==> src/rtl/grey_scan_if.sv <==
// grey_scan_if -- bus bundle between the display scanner and its environment.
//   SEL    [5:0]  mode control: [0] freeze, [1] single-digit, [5:2] digit index
//   DIGITS [59:0] twelve 5-bit Gray digits, digit 11 at [59:55] .. digit 0 at [4:0]
//   IO_OUT [7:0]  registered pad bus: [6:0] segments gfedcba, [7] frame marker
interface grey_scan_if;
  logic [5:0]  SEL;
  logic [59:0] DIGITS;
  logic [7:0]  IO_OUT;

  modport master (output SEL, output DIGITS, input IO_OUT);
  modport slave  (input SEL, input DIGITS, output IO_OUT);
endinterface

==> src/rtl/grey_scan.sv <==
// grey_scan -- time-multiplexed 7-segment scanner for the grey decade counter.
// Snapshots the twelve Gray digits once per frame (SNAP), then shows each
// digit for DWELL cycles, most significant first (SCAN). SINGLE shows one
// live digit chosen by SEL[5:2].
// Ports:
//   CLK  rising-edge clock
//   RST  asynchronous active-low reset
//   bus  grey_scan_if.slave (SEL, DIGITS in; IO_OUT out)
// Parameter: DWELL (1..255) cycles per digit.
// Build option: define GREY_SCAN_LZB_EN for leading-zero blanking in SCAN.
module grey_scan #(
  parameter int unsigned DWELL = 4
) (
  input logic        CLK,
  input logic        RST,
  grey_scan_if.slave bus
);

  localparam logic [1:0] SNAP   = 2'd0;
  localparam logic [1:0] SCAN   = 2'd1;
  localparam logic [1:0] SINGLE = 2'd2;

  localparam logic [3:0] IDX_TOP    = 4'd11;
  localparam logic [7:0] DWELL_LAST = 8'(DWELL - 1);

  logic [1:0]  state_q, state_d;
  logic [3:0]  idx_q, idx_d;
  logic [7:0]  dwell_q, dwell_d;
  logic [59:0] snap_q, snap_d;
  logic [7:0]  out_q, out_d;

  function automatic logic [4:0] pick(input logic [59:0] d, input logic [3:0] i);
    logic [4:0] r;
    r = '0;
    for (int unsigned j = 0; j < 12; j++)
      if (4'(j) == i) r = d[j*5 +: 5];
    return r;
  endfunction

  function automatic logic [6:0] seg(input logic [4:0] g);
    logic [4:0] b;
    logic [6:0] s;
    b[4] = g[4];
    for (int unsigned k = 0; k < 4; k++)
      b[3-k] = b[4-k] ^ g[3-k];
    case (b)
      5'd0:    s = 7'h3F;
      5'd1:    s = 7'h06;
      5'd2:    s = 7'h5B;
      5'd3:    s = 7'h4F;
      5'd4:    s = 7'h66;
      5'd5:    s = 7'h6D;
      5'd6:    s = 7'h7D;
      5'd7:    s = 7'h07;
      5'd8:    s = 7'h7F;
      5'd9:    s = 7'h6F;
      default: s = 7'h79;
    endcase
    return s;
  endfunction

`ifdef GREY_SCAN_LZB_EN
  // Blank when every digit from i upward is zero; digit 0 always shows.
  // Gray 00000 is the only encoding of binary 0, so invalid codes count as non-zero.
  function automatic logic lead_zero(input logic [59:0] d, input logic [3:0] i);
    logic z;
    z = 1'b1;
    for (int unsigned j = 0; j < 12; j++)
      if (j >= 32'(i) && d[j*5 +: 5] != 5'd0) z = 1'b0;
    return z && (i != 4'd0);
  endfunction
`endif

  always_comb begin
    state_d = state_q;
    idx_d   = idx_q;
    dwell_d = dwell_q;
    snap_d  = snap_q;
    out_d   = '0;

    if (bus.SEL[1]) begin
      state_d = SINGLE;
    end else begin
      case (state_q)
        SNAP: begin
          if (!bus.SEL[0]) snap_d = bus.DIGITS;
          state_d = SCAN;
          idx_d   = IDX_TOP;
          dwell_d = '0;
        end
        SCAN: begin
          if (dwell_q == DWELL_LAST) begin
            dwell_d = '0;
            if (idx_q == 4'd0) state_d = SNAP;
            else               idx_d   = idx_q - 4'd1;
          end else begin
            dwell_d = dwell_q + 8'd1;
          end
        end
        default: begin
          state_d = SNAP;
          idx_d   = IDX_TOP;
          dwell_d = '0;
        end
      endcase
    end

    // IO_OUT is registered, so it is decoded from the next-state values;
    // this makes the digit appear on the same edge that selects it.
    case (state_d)
      SCAN: begin
        out_d[7] = (idx_d == IDX_TOP);
`ifdef GREY_SCAN_LZB_EN
        out_d[6:0] = lead_zero(snap_d, idx_d) ? 7'h00 : seg(pick(snap_d, idx_d));
`else
        out_d[6:0] = seg(pick(snap_d, idx_d));
`endif
      end
      SINGLE: begin
        out_d[7]   = 1'b1;
        out_d[6:0] = (bus.SEL[5:2] > IDX_TOP) ? 7'h00 : seg(pick(bus.DIGITS, bus.SEL[5:2]));
      end
      default: out_d = '0;
    endcase
  end

  always_ff @(posedge CLK or negedge RST) begin
    if (!RST) begin
      state_q <= SNAP;
      idx_q   <= IDX_TOP;
      dwell_q <= '0;
      snap_q  <= '0;
      out_q   <= '0;
    end else begin
      state_q <= state_d;
      idx_q   <= idx_d;
      dwell_q <= dwell_d;
      snap_q  <= snap_d;
      out_q   <= out_d;
    end
  end

  assign bus.IO_OUT = out_q;

endmodule
==> src/flat_wrapper.sv <==
// flat-port wrapper written by rule: the top's interface ports become plain ports
module grey_scan_flat 
#(
  parameter int unsigned DWELL = 4
)
  (CLK, RST, bus_SEL, bus_DIGITS, bus_IO_OUT);
  grey_scan_if bus_i ();
  input logic CLK;
  input logic RST;
  input wire logic [$bits(bus_i.SEL)-1:0] bus_SEL;
  input wire logic [$bits(bus_i.DIGITS)-1:0] bus_DIGITS;
  output wire logic [$bits(bus_i.IO_OUT)-1:0] bus_IO_OUT;
  assign bus_i.SEL = bus_SEL;
  assign bus_i.DIGITS = bus_DIGITS;
  assign bus_IO_OUT = bus_i.IO_OUT;
  grey_scan #(.DWELL(DWELL)) u_core (.CLK(CLK), .RST(RST), .bus(bus_i));
endmodule
==> config.mk <==
export PLATFORM = asap7
export DESIGN_NAME = grey_scan_flat
export DESIGN_NICKNAME = d
export VERILOG_FILES = /design/src/rtl/grey_scan_if.sv /design/src/rtl/grey_scan.sv /design/src/flat_wrapper.sv
export SDC_FILE = /design/constraint.sdc
export NUM_CORES = 1
export LEC_CHECK = 0
export BUFFER_PORTS_ARGS = -buffer_cell BUFx2_ASAP7_75t_R
export CORE_MARGIN = 1
export CORE_UTILIZATION = 58
export CORNER = TC
export CTS_CLUSTER_SIZE = 12
export DETAILED_ROUTE_END_ITERATION = 8
export PLACE_DENSITY = 0.81
export SLEW_MARGIN = 15
export SYNTH_ARGS = -nofsm -noshare
export SYNTH_HDL_FRONTEND = slang
export SYNTH_SLANG_ARGS = --single-unit
==> constraint.sdc <==
# times in ps, capacitances in fF
create_clock -name CLK -period 480 [get_ports CLK]
set_clock_uncertainty 10 [all_clocks]
set_input_delay 48 -clock CLK [delete_from_list [all_inputs] [get_ports CLK]]
set_output_delay 48 -clock CLK [all_outputs]
set_load 0.5 [all_outputs]
==> results_dict.tcl, run 1 <==
set metrics [dict create \
    status "finished with violations" \
    violations "setup timing" \
    dr.pass1.iters 4 \
    cts_root_buf "BUFx4" \
    synthSimpleGateAreaFrac_pct 29.0 \
    yosysWarnings 1 \
    ys_types 44 \
    start_util_pct 60.0 \
    fill_cells 687 \
    tns_ps -36.6 \
    dp.cells 846 \
    cp.arrival_ps 532 \
    drv_slew 0 \
    drt_iter0_drc 231 \
    power_density_nw_per_um2 5540 \
    layout-drive-gt1-share_pct 41.3 \
    relSlewSlack_pct 49.6 \
    rows 43 \
    dieWidth_um 13.9 \
    grt_overflow 0 \
    cts-buffers-inserted 9 \
    synth-adder-area-share_pct 0.159 \
    synth-compound-area-share_pct 27.1 \
    antenna_cells 0 \
    cp.required_ps 520 \
    crit_family "compound AO/OA/AOI/OAI gates" \
    track_usage_pct 13.4 \
    area_growth_pct 20.8 \
    critPathMaxFanout 72 \
    power_leakage_nw 76.8 \
    synth.avg_cell_area_um2 0.134 \
    hpwlAfterDp_um 1620 \
    die_h_um 13.9 \
    routed_wirelength_um 2110 \
    viasPerCell 7.83 \
    fmax_mhz 2030 \
    cpMaxStageDelayCell "DFFASRHQNx1" \
    ys_ff_latch 82 \
    cts_tree "done" \
    critPathLaunchType "flip-flop" \
    final.period_utilization_pct 102 \
    avgRoutedWirePerCell_um 2.30 \
    worst_pin_slew_ps 161 \
    syn_area_um2 82.8 \
    final_common_cell "BUFx2" \
    gp_congestion 0.613 \
    crit_type "reg -> reg" \
    worstSkewPairLatency_ps 67 \
    die_area_um2 194 \
    nNetsFinal 891 \
    design_area_um2 99.9 \
    grt_setup_unrepaired "no" \
    vias 7158 \
    place_area_um2 94.1 \
    yosysSeqAreaShare_pct 37.6 \
    synthArstFlopShare_pct 100 \
    final_cells 914 \
    h-tree-depth 3 \
    hp-class "in -> async" \
    grt_max_degree 73 \
    synth_cells 616 \
    slowest_delay_ps 65 \
    path_clk_slew_ps 26 \
    core-area_um2 138 \
    pin_count 76 \
    cp_common_cell "OR4x1" \
    ant_nets 0 \
    crit_buf_inv 2 \
    synth_ff_type "DFFASRHQNx1" \
    hold_viol 0 \
    fin_crit_ps 492 \
    clk_path_buf_depth 2 \
    portBuffers 75 \
    dpl_worst_slack_ps 14.5 \
    setup_viol 5 \
    synth_xor_area_share_pct 0.775 \
    crit_chain "INVx2 > OR4x1 > BUFx24 > OA21x2 > AO222x2 > AO211x2 > OR4x1 > NAND3x1 > AO21x1 > AO22x2" \
    layout_setup_ws_ps -11.6 \
    drc 0 \
    grt_pass1_vias 6455 \
    drv_cap 0 \
    layout_common_cells "BUFx2 (127), NAND2x1 (82), DFFASRHQNx1 (82), TIEHIx1 (82), OA21x2 (70)" \
    synth_comb_area_leader "simple AND/OR/NAND/NOR gates" \
    cts.sinks 82 \
    cts_setup_buffers 0 \
    grt_pass1_wl_um 3280 \
    end_kind "flip-flop" \
    vdd_drop_max_uv 2310 \
]
synth_stat cells, types with 12 or more instances:
master	count	area [µm²]
DFFASRHQNx1	82	31.1
NAND2x1	82	7.17
OA21x2	70	7.14
AND2x2	53	4.64
AO21x1	45	3.94
INVx1	37	1.62
AND3x1	33	2.89
BUFx2	28	2.04
OR3x1	19	1.66
AO221x1	17	2.48
NOR2x1	14	1.22
OA211x2	14	1.63
AO32x1	12	1.40
OR2x2	12	1.05
registers in the layout (all words and copies together), names as in the netlist:
signal             cells
u_core.snap_q         60
u_core.bus.IO_OUT      8
u_core.dwell_q         8
u_core.idx_q           4
u_core.state_q         2
power breakdown:
part	leakage (nW)	switching, W	internal, W
clock	2.39	0.0000760	0.0000627
sequential	15.0	0.0000133	0.000213
combinational	59.4	0.0000963	0.0000924
path summary, 6_finish.rpt:
| kind | from | to | cells after the start | slack (ps) |
|---|---|---|---|---|
| setup reg to reg | u_core.state_q[1] | u_core.bus.IO_OUT[1] | 10 | -12 |
| hold reg to reg | u_core.snap_q[13] | u_core.snap_q[13] | 2 | 57 |
| max in group asynchronous | RST | u_core.snap_q[13] | 3 | 339 |
| min in group CLK | bus_DIGITS[25] | u_core.snap_q[25] | 3 | 12 |
| hold / removal | RST | u_core.snap_q[49] | 2 | 7 |
| setup / recovery | u_core.state_q[1] | u_core.bus.IO_OUT[1] | 10 | -12 |
routing by layer:
metal / routed length (µm) / global-route usage (%) / up-vias
M1: - / - / 2562
M2: 639 / 29.0 / 3859
M3: 1070 / 27.9 / 635
M4: 312 / 3.98 / 102
M5: 85 / 4.58 / 0
M6: 0 / 0 / 0
M7: 0 / 0 / -
cells by family (layout without fill, tap and decap cells):
group / after synthesis / in the layout
simple gates: 257 / 257
compound gates: 198 / 198
flops: 82 / 82
buf+inv: 73 / 204
xor+xnor: 4 / 4
fa+ha+maj: 1 / 1
other cells: 1 / 82
worst register-to-register path, stage by stage, from the launching register on:
cell and delay [ps]:
DFFASRHQNx1 65, INVx2 20, OR4x1 55, BUFx24 38
OA21x2 96, AO222x2 48, AO211x2 26, OR4x1 45
NAND3x1 26, AO21x1 24, AO22x2 22
metrics by stage:
| step | utilization, % | hold slack, ps | power [W] |
|---|---|---|---|
| finish | 72.5 | 6.90 | 0.000554 |
| global route | 72.5 | 2.89 | 0.000570 |
| CTS | 72.3 | 3.02 | 0.000551 |
| detailed placement | 68.2 | 57.2 | 0.000410 |
| global placement | 68.2 | 56.9 | 0.000407 |
| floorplan | - | 11.3 | 0.000370 |
cell type report:
type / instances / area, µm² / share of cell area, %
multi-input cells: 460 / 47.3 / 47.4
clock inverters: 4 / 0.379 / 0.379
flip-flops and latches: 82 / 31.1 / 31.1
inverters: 38 / 1.69 / 1.69
clock buffers: 12 / 1.50 / 1.50
repair buffers: 150 / 11.9 / 11.9
tie cells: 82 / 3.59 / 3.59
well taps: 86 / 2.51 / 2.51
what timing repair did:
item | in CTS | in global routing
hold endpoints to repair | 76 | 1
gates resized for setup | 0 | 3
endpoints found under the setup margin | 0 | 6
hold buffers | 51 | 1
(Power assumes the default switching activity.)
==> inputs of run 2 (changes only) <==
Settings changed: ABC_CLOCK_PERIOD_IN_PS set to 480, CTS_BUF_LIST set to BUFx4_ASAP7_75t_R.
==> run 2 against run 1 <==
Critical path depth unchanged. Combinational power barely moved. Count of clock-buffer cells in the layout down 3. The flow still finishes with violations (setup timing). Non-clock buffer count unchanged. Register-to-register slack improved by 10 ps. Clock power decreased by 16%. Sequential power barely moved. Highest routed layer unchanged. Fmax increased by 2.2%. Final area decreased by 0.41%. Cell count is the same.
==> results_dict.tcl, run 2 (same netlist as run 1, synthesis figures left out) <==
set metrics [dict create \
    status "finished with violations" \
    violations "setup timing" \
    drc 0 \
    grt_overflow 0 \
    vdd_drop_max_uv 2400 \
    final_util_pct 72.2 \
    power_density_nw_per_um2 5340 \
    antenna_cells 0 \
    vias 7157 \
    relSlewSlack_pct 50.5 \
    cp.required_ps 520 \
    drv_cap 0 \
    start_util_pct 60.0 \
    cts_tree "done" \
    cp.arrival_ps 521 \
    dr.pass1.iters 4 \
    fill_cells 693 \
    worstSkewPairLatency_ps 68 \
    layout_common_cells "BUFx2 (127), NAND2x1 (82), DFFASRHQNx1 (82), TIEHIx1 (82), OA21x2 (70)" \
    grt_pass1_wl_um 3270 \
    crit_type "reg -> reg" \
    path_clk_slew_ps 28 \
    regArea_um2 31.1 \
    area_growth_pct 20.3 \
    routed_wirelength_um 2090 \
    hp-class "in -> async" \
    gp_congestion 0.613 \
    track_usage_pct 13.4 \
    final_common_cell "BUFx2" \
    rows 43 \
    worst_pin_slew_ps 158 \
    cts_root_buf "BUFx4" \
    final.period_utilization_pct 100 \
    largest_reg_flops 60 \
    nNetsFinal 891 \
    drt_iter0_drc 202 \
    drv_slew 0 \
    layout_setup_ws_ps -1.09 \
    fin_crit_ps 481 \
    grt_pass1_vias 6443 \
    core-area_um2 138 \
    cts_setup_buffers 0 \
    ant_nets 0 \
    die_area_um2 194 \
    cts.sinks 82 \
    portBuffers 75 \
    h-tree-depth 3 \
    grt_max_degree 73 \
    regMostFlops "u_core.snap_q" \
    hold_viol 0 \
    end_kind "flip-flop" \
    cts-buffers-inserted 9 \
    critPathLaunchType "flip-flop" \
    avgRoutedWirePerCell_um 2.29 \
    critPathMaxFanout 72 \
    viasPerCell 7.83 \
    setup_viol 3 \
    layout-drive-gt1-share_pct 41.3 \
    pin_count 76 \
    multiInputGateArea_um2 47.3 \
    hpwlAfterDp_um 1620 \
    power_leakage_nw 76.1 \
    hold-worst-slack_ps 6.26 \
    fmax_mhz 2080 \
    dieWidth_um 13.9 \
    tns_ps -2.29 \
    die_h_um 13.9 \
    clk_path_buf_depth 2 \
    grt_setup_unrepaired "no" \
]
## run 2: cell count changes in the layout (fill, tap and decap cells not counted)
cell and delta:
INVx2 +3, BUFx10 -2, BUFx8 -1
## run 2: cell type report
cell class                 count  area share, %
tie                           82           3.60
inverter                      38           1.70
clock buffer                   9          0.923
sequential                    82           31.2
multi-input combinational    460           47.6
clock inverter                 7          0.557
tap                           86           2.52
timing repair buffer         150           11.9
## run 2: power by group
| part | total (W) | switching, W | internal [W] |
|---|---|---|---|
| combinational | 0.000188 | 0.0000960 | 0.0000924 |
| sequential | 0.000226 | 0.0000132 | 0.000213 |
| clock | 0.000117 | 0.0000765 | 0.0000401 |
| total | 0.000531 | 0.000186 | 0.000345 |
## run 2: worst paths after layout
| path | slack, ps | to | depth (start not counted) | from |
|---|---|---|---|---|
| max in group asynchronous | 339 | u_core.snap_q[12] | 3 | RST |
| setup / recovery | -1 | u_core.bus.IO_OUT[1] | 10 | u_core.state_q[1] |
| hold reg to reg | 57 | u_core.snap_q[13] | 2 | u_core.snap_q[13] |
| hold / removal | 6 | u_core.snap_q[49] | 2 | RST |
| min in group CLK | 11 | u_core.snap_q[56] | 3 | bus_DIGITS[56] |
| setup reg to reg | -1 | u_core.bus.IO_OUT[1] | 10 | u_core.state_q[1] |
## run 2: worst max-delay path, cell delays in order, from the launching register on
cell and delay [ps]:
DFFASRHQNx1 66, INVx2 20, OR4x1 55, BUFx24 38
OA21x2 50, AO222x2 48, AO211x2 25, OR4x1 45
NAND3x1 25, AO21x1 23, AO22x2 21
## run 2: timing repair
item | CTS | global route
endpoints found under the setup margin | 0 | 4
hold buffers | 51 | 1
resized for setup | 0 | 3
endpoints found under the hold margin | 76 | 1
## run 2: metal layers
metal	part of all wire, %	track usage [%]	vias to the layer above	wire length, µm
M1	-	-	2562	-
M4	15	3.84	104	318
M5	4.5	4.58	0	94
M6	0	0	0	0
M3	50	27.9	666	1050
M7	0	0	-	0
M2	30	29.0	3825	632
## run 2: stage by stage
stage / cells / instance area (µm²) / total power [W] / setup WS [ps]
after floorplan: 697 / 86.3 / 0.000370 / 32.2
after global placement: 846 / 94.1 / 0.000407 / 22.0
after detailed placement: 846 / 94.1 / 0.000410 / 14.5
after CTS: 913 / 99.3 / 0.000528 / 10.6
after global routing: 914 / 99.5 / 0.000547 / 2.03
final: 914 / 99.5 / 0.000531 / -1.09
==> inputs of run 3 (changes only) <==
Settings changed: REMOVE_ABC_BUFFERS set to 1.
==> run 3 against run 2 <==
The flow now finishes without violations. Via count decreased by 1.4%. Sequential share of layout area increased by 0.087 points. Wire length decreased by 1.9%. Register-to-register slack improved by 11 ps. Total power decreased by 0.74%. Final area decreased by 0.28%. Worst hold slack got worse by 1.1 ps. Cell count increased by 0.11%. Setup slack improved by 11 ps. Clock power decreased by 3%. Non-clock buffer count increased by 2. Critical path type unchanged.
==> results_dict.tcl, run 3 (same netlist as run 1, synthesis figures left out) <==
set metrics [dict create \
    pin_count 76 \
    m4_length_um 313 \
    worst_pin_slew_ps 173 \
    drv_slew 0 \
    critPathLaunchType "flip-flop" \
    drt_iter0_drc 162 \
    dieWidth_um 13.9 \
    rows 43 \
    path_clk_slew_ps 25 \
    nNetsFinal 893 \
    grt_overflow 0 \
    area_growth_pct 19.9 \
    cpMaxStageDelayCell "DFFASRHQNx1" \
    status "finished, final reports clean" \
    antenna_cells 0 \
    fill_cells 712 \
    routed_wirelength_um 2050 \
    whs_path_depth 2 \
    cp.required_ps 530 \
    clk_path_buf_depth 2 \
    power_density_nw_per_um2 5310 \
    cts_setup_buffers 0 \
    avgRoutedWirePerCell_um 2.24 \
    r2r-start "u_core.state_q[1]" \
    ff2ff_path_depth 11 \
    power_leakage_nw 75.8 \
    cts-buffers-inserted 9 \
    wl_m2_um 624 \
    grt_pass1_wl_um 3200 \
    cts.sinks 82 \
    fmax_mhz 2130 \
    grt_pass1_vias 6470 \
    cts_root_buf "BUFx4" \
    vias 7054 \
    finalPower_w 0.000527 \
    cp.arrival_ps 520 \
    layout_common_cells "BUFx2 (126), NAND2x1 (82), DFFASRHQNx1 (82), TIEHIx1 (82), OA21x2 (70)" \
    min_to "u_core.bus.IO_OUT[7]" \
    crit_type "reg -> reg" \
    cts_tree "done" \
    final_common_cell "BUFx2" \
    drv_cap 0 \
    grt_setup_unrepaired "no" \
    layout-drive-gt1-share_pct 41.0 \
    crit_family "simple AND/OR/NAND/NOR gates" \
    ant_nets 0 \
    die_h_um 13.9 \
    drc 0 \
    core-area_um2 138 \
    hold_viol 0 \
    hp-class "in -> reg" \
    relSlewSlack_pct 46.1 \
    hold-worst-slack_ps 5.15 \
    track_usage_pct 13.0 \
    crit_buf_inv 3 \
    timing.rr.end "u_core.bus.IO_OUT[4]" \
    vdd_drop_max_uv 2200 \
    slowest_delay_ps 64 \
    end_kind "flip-flop" \
    final.period_utilization_pct 97.9 \
    grt_max_degree 48 \
    dr.pass1.iters 4 \
    hp-start "bus_SEL[1]" \
    regMostFlops "u_core.snap_q" \
    start_util_pct 60.0 \
    r2r_slack_ps 10 \
    fin_crit_ps 470 \
    viasPerCell 7.71 \
    largest_reg_flops 60 \
    wl_m3_um 1030 \
    setup_viol 0 \
    hpwlAfterDp_um 1600 \
    worstSkewPairLatency_ps 66 \
    gp_congestion 0.603 \
    critPathMaxFanout 30 \
    crit_chain "INVx1 > OR4x1 > BUFx6f > BUFx6f > OA21x2 > AO32x1 > OR3x1 > NOR3x1 > AND5x1 > AOI211x1 > AO32x1" \
    portBuffers 75 \
    die_area_um2 194 \
    final_util_pct 72.0 \
    h-tree-depth 3 \
]
run 3: repair_timing:
action | CTS | global route
resized for setup | 0 | 0
hold buffers | 48 | 3
endpoints found under the hold margin | 54 | 3
run 3: where the power goes:
part / total [W] / switching (W) / internal, W
Combinational: 0.000187 / 0.0000954 / 0.0000920
Clock: 0.000113 / 0.0000718 / 0.0000417
Sequential: 0.000226 / 0.0000134 / 0.000213
Total: 0.000527 / 0.000181 / 0.000347
run 3: metrics by stage:
step                      TNS (ps)  instance area, µm²  setup WS, ps  std cells
after global placement           0                94.1          28.1        849
after global routing             0                99.2          1.60        915
after CTS                        0                99.0          18.0        912
final                            0                99.2          10.1        915
after detailed placement         0                94.1          23.3        849
after floorplan              -7067                83.5          -291        662
run 3: worst register-to-register path, delay by kind of cell, from the launching register on:
kind	cells	stage delay, ps
buffers and inverters	3	108
and+or+nand+nor	4	172
AOI/OAI and AO/OA	4	111
DFF	1	64
run 3: per-layer routing:
layer | vias up | global-route usage (%) | part of all wire, %
M7 | - | 0 | 0
M2 | 3752 | 28.5 | 30
M5 | 0 | 4.66 | 3.9
M3 | 663 | 27.1 | 50
M6 | 0 | 0 | 0
M4 | 73 | 3.19 | 15
M1 | 2566 | - | -
run 3: worst max path at each step:
stage                           endpoint  cells past startpoint         startpoint
floorplan           u_core.bus.IO_OUT[6]                     10  u_core.state_q[1]
global placement    u_core.bus.IO_OUT[6]                     10  u_core.dwell_q[1]
detailed placement  u_core.bus.IO_OUT[4]                     11  u_core.state_q[1]
CTS                 u_core.bus.IO_OUT[4]                     11  u_core.state_q[1]
global route        u_core.bus.IO_OUT[4]                     11  u_core.state_q[1]
finish              u_core.bus.IO_OUT[4]                     11  u_core.state_q[1]
run 3: final cells by class:
cell class | instances | area [µm²] | area share, %
tie | 82 | 3.59 | 3.61
sequential | 82 | 31.1 | 31.3
multi-input combinational | 460 | 47.2 | 47.5
clock buffer | 10 | 1.02 | 1.03
clock inverter | 5 | 0.379 | 0.382
inverter | 38 | 1.68 | 1.69
tap | 86 | 2.51 | 2.53
timing repair buffer | 152 | 11.8 | 11.9
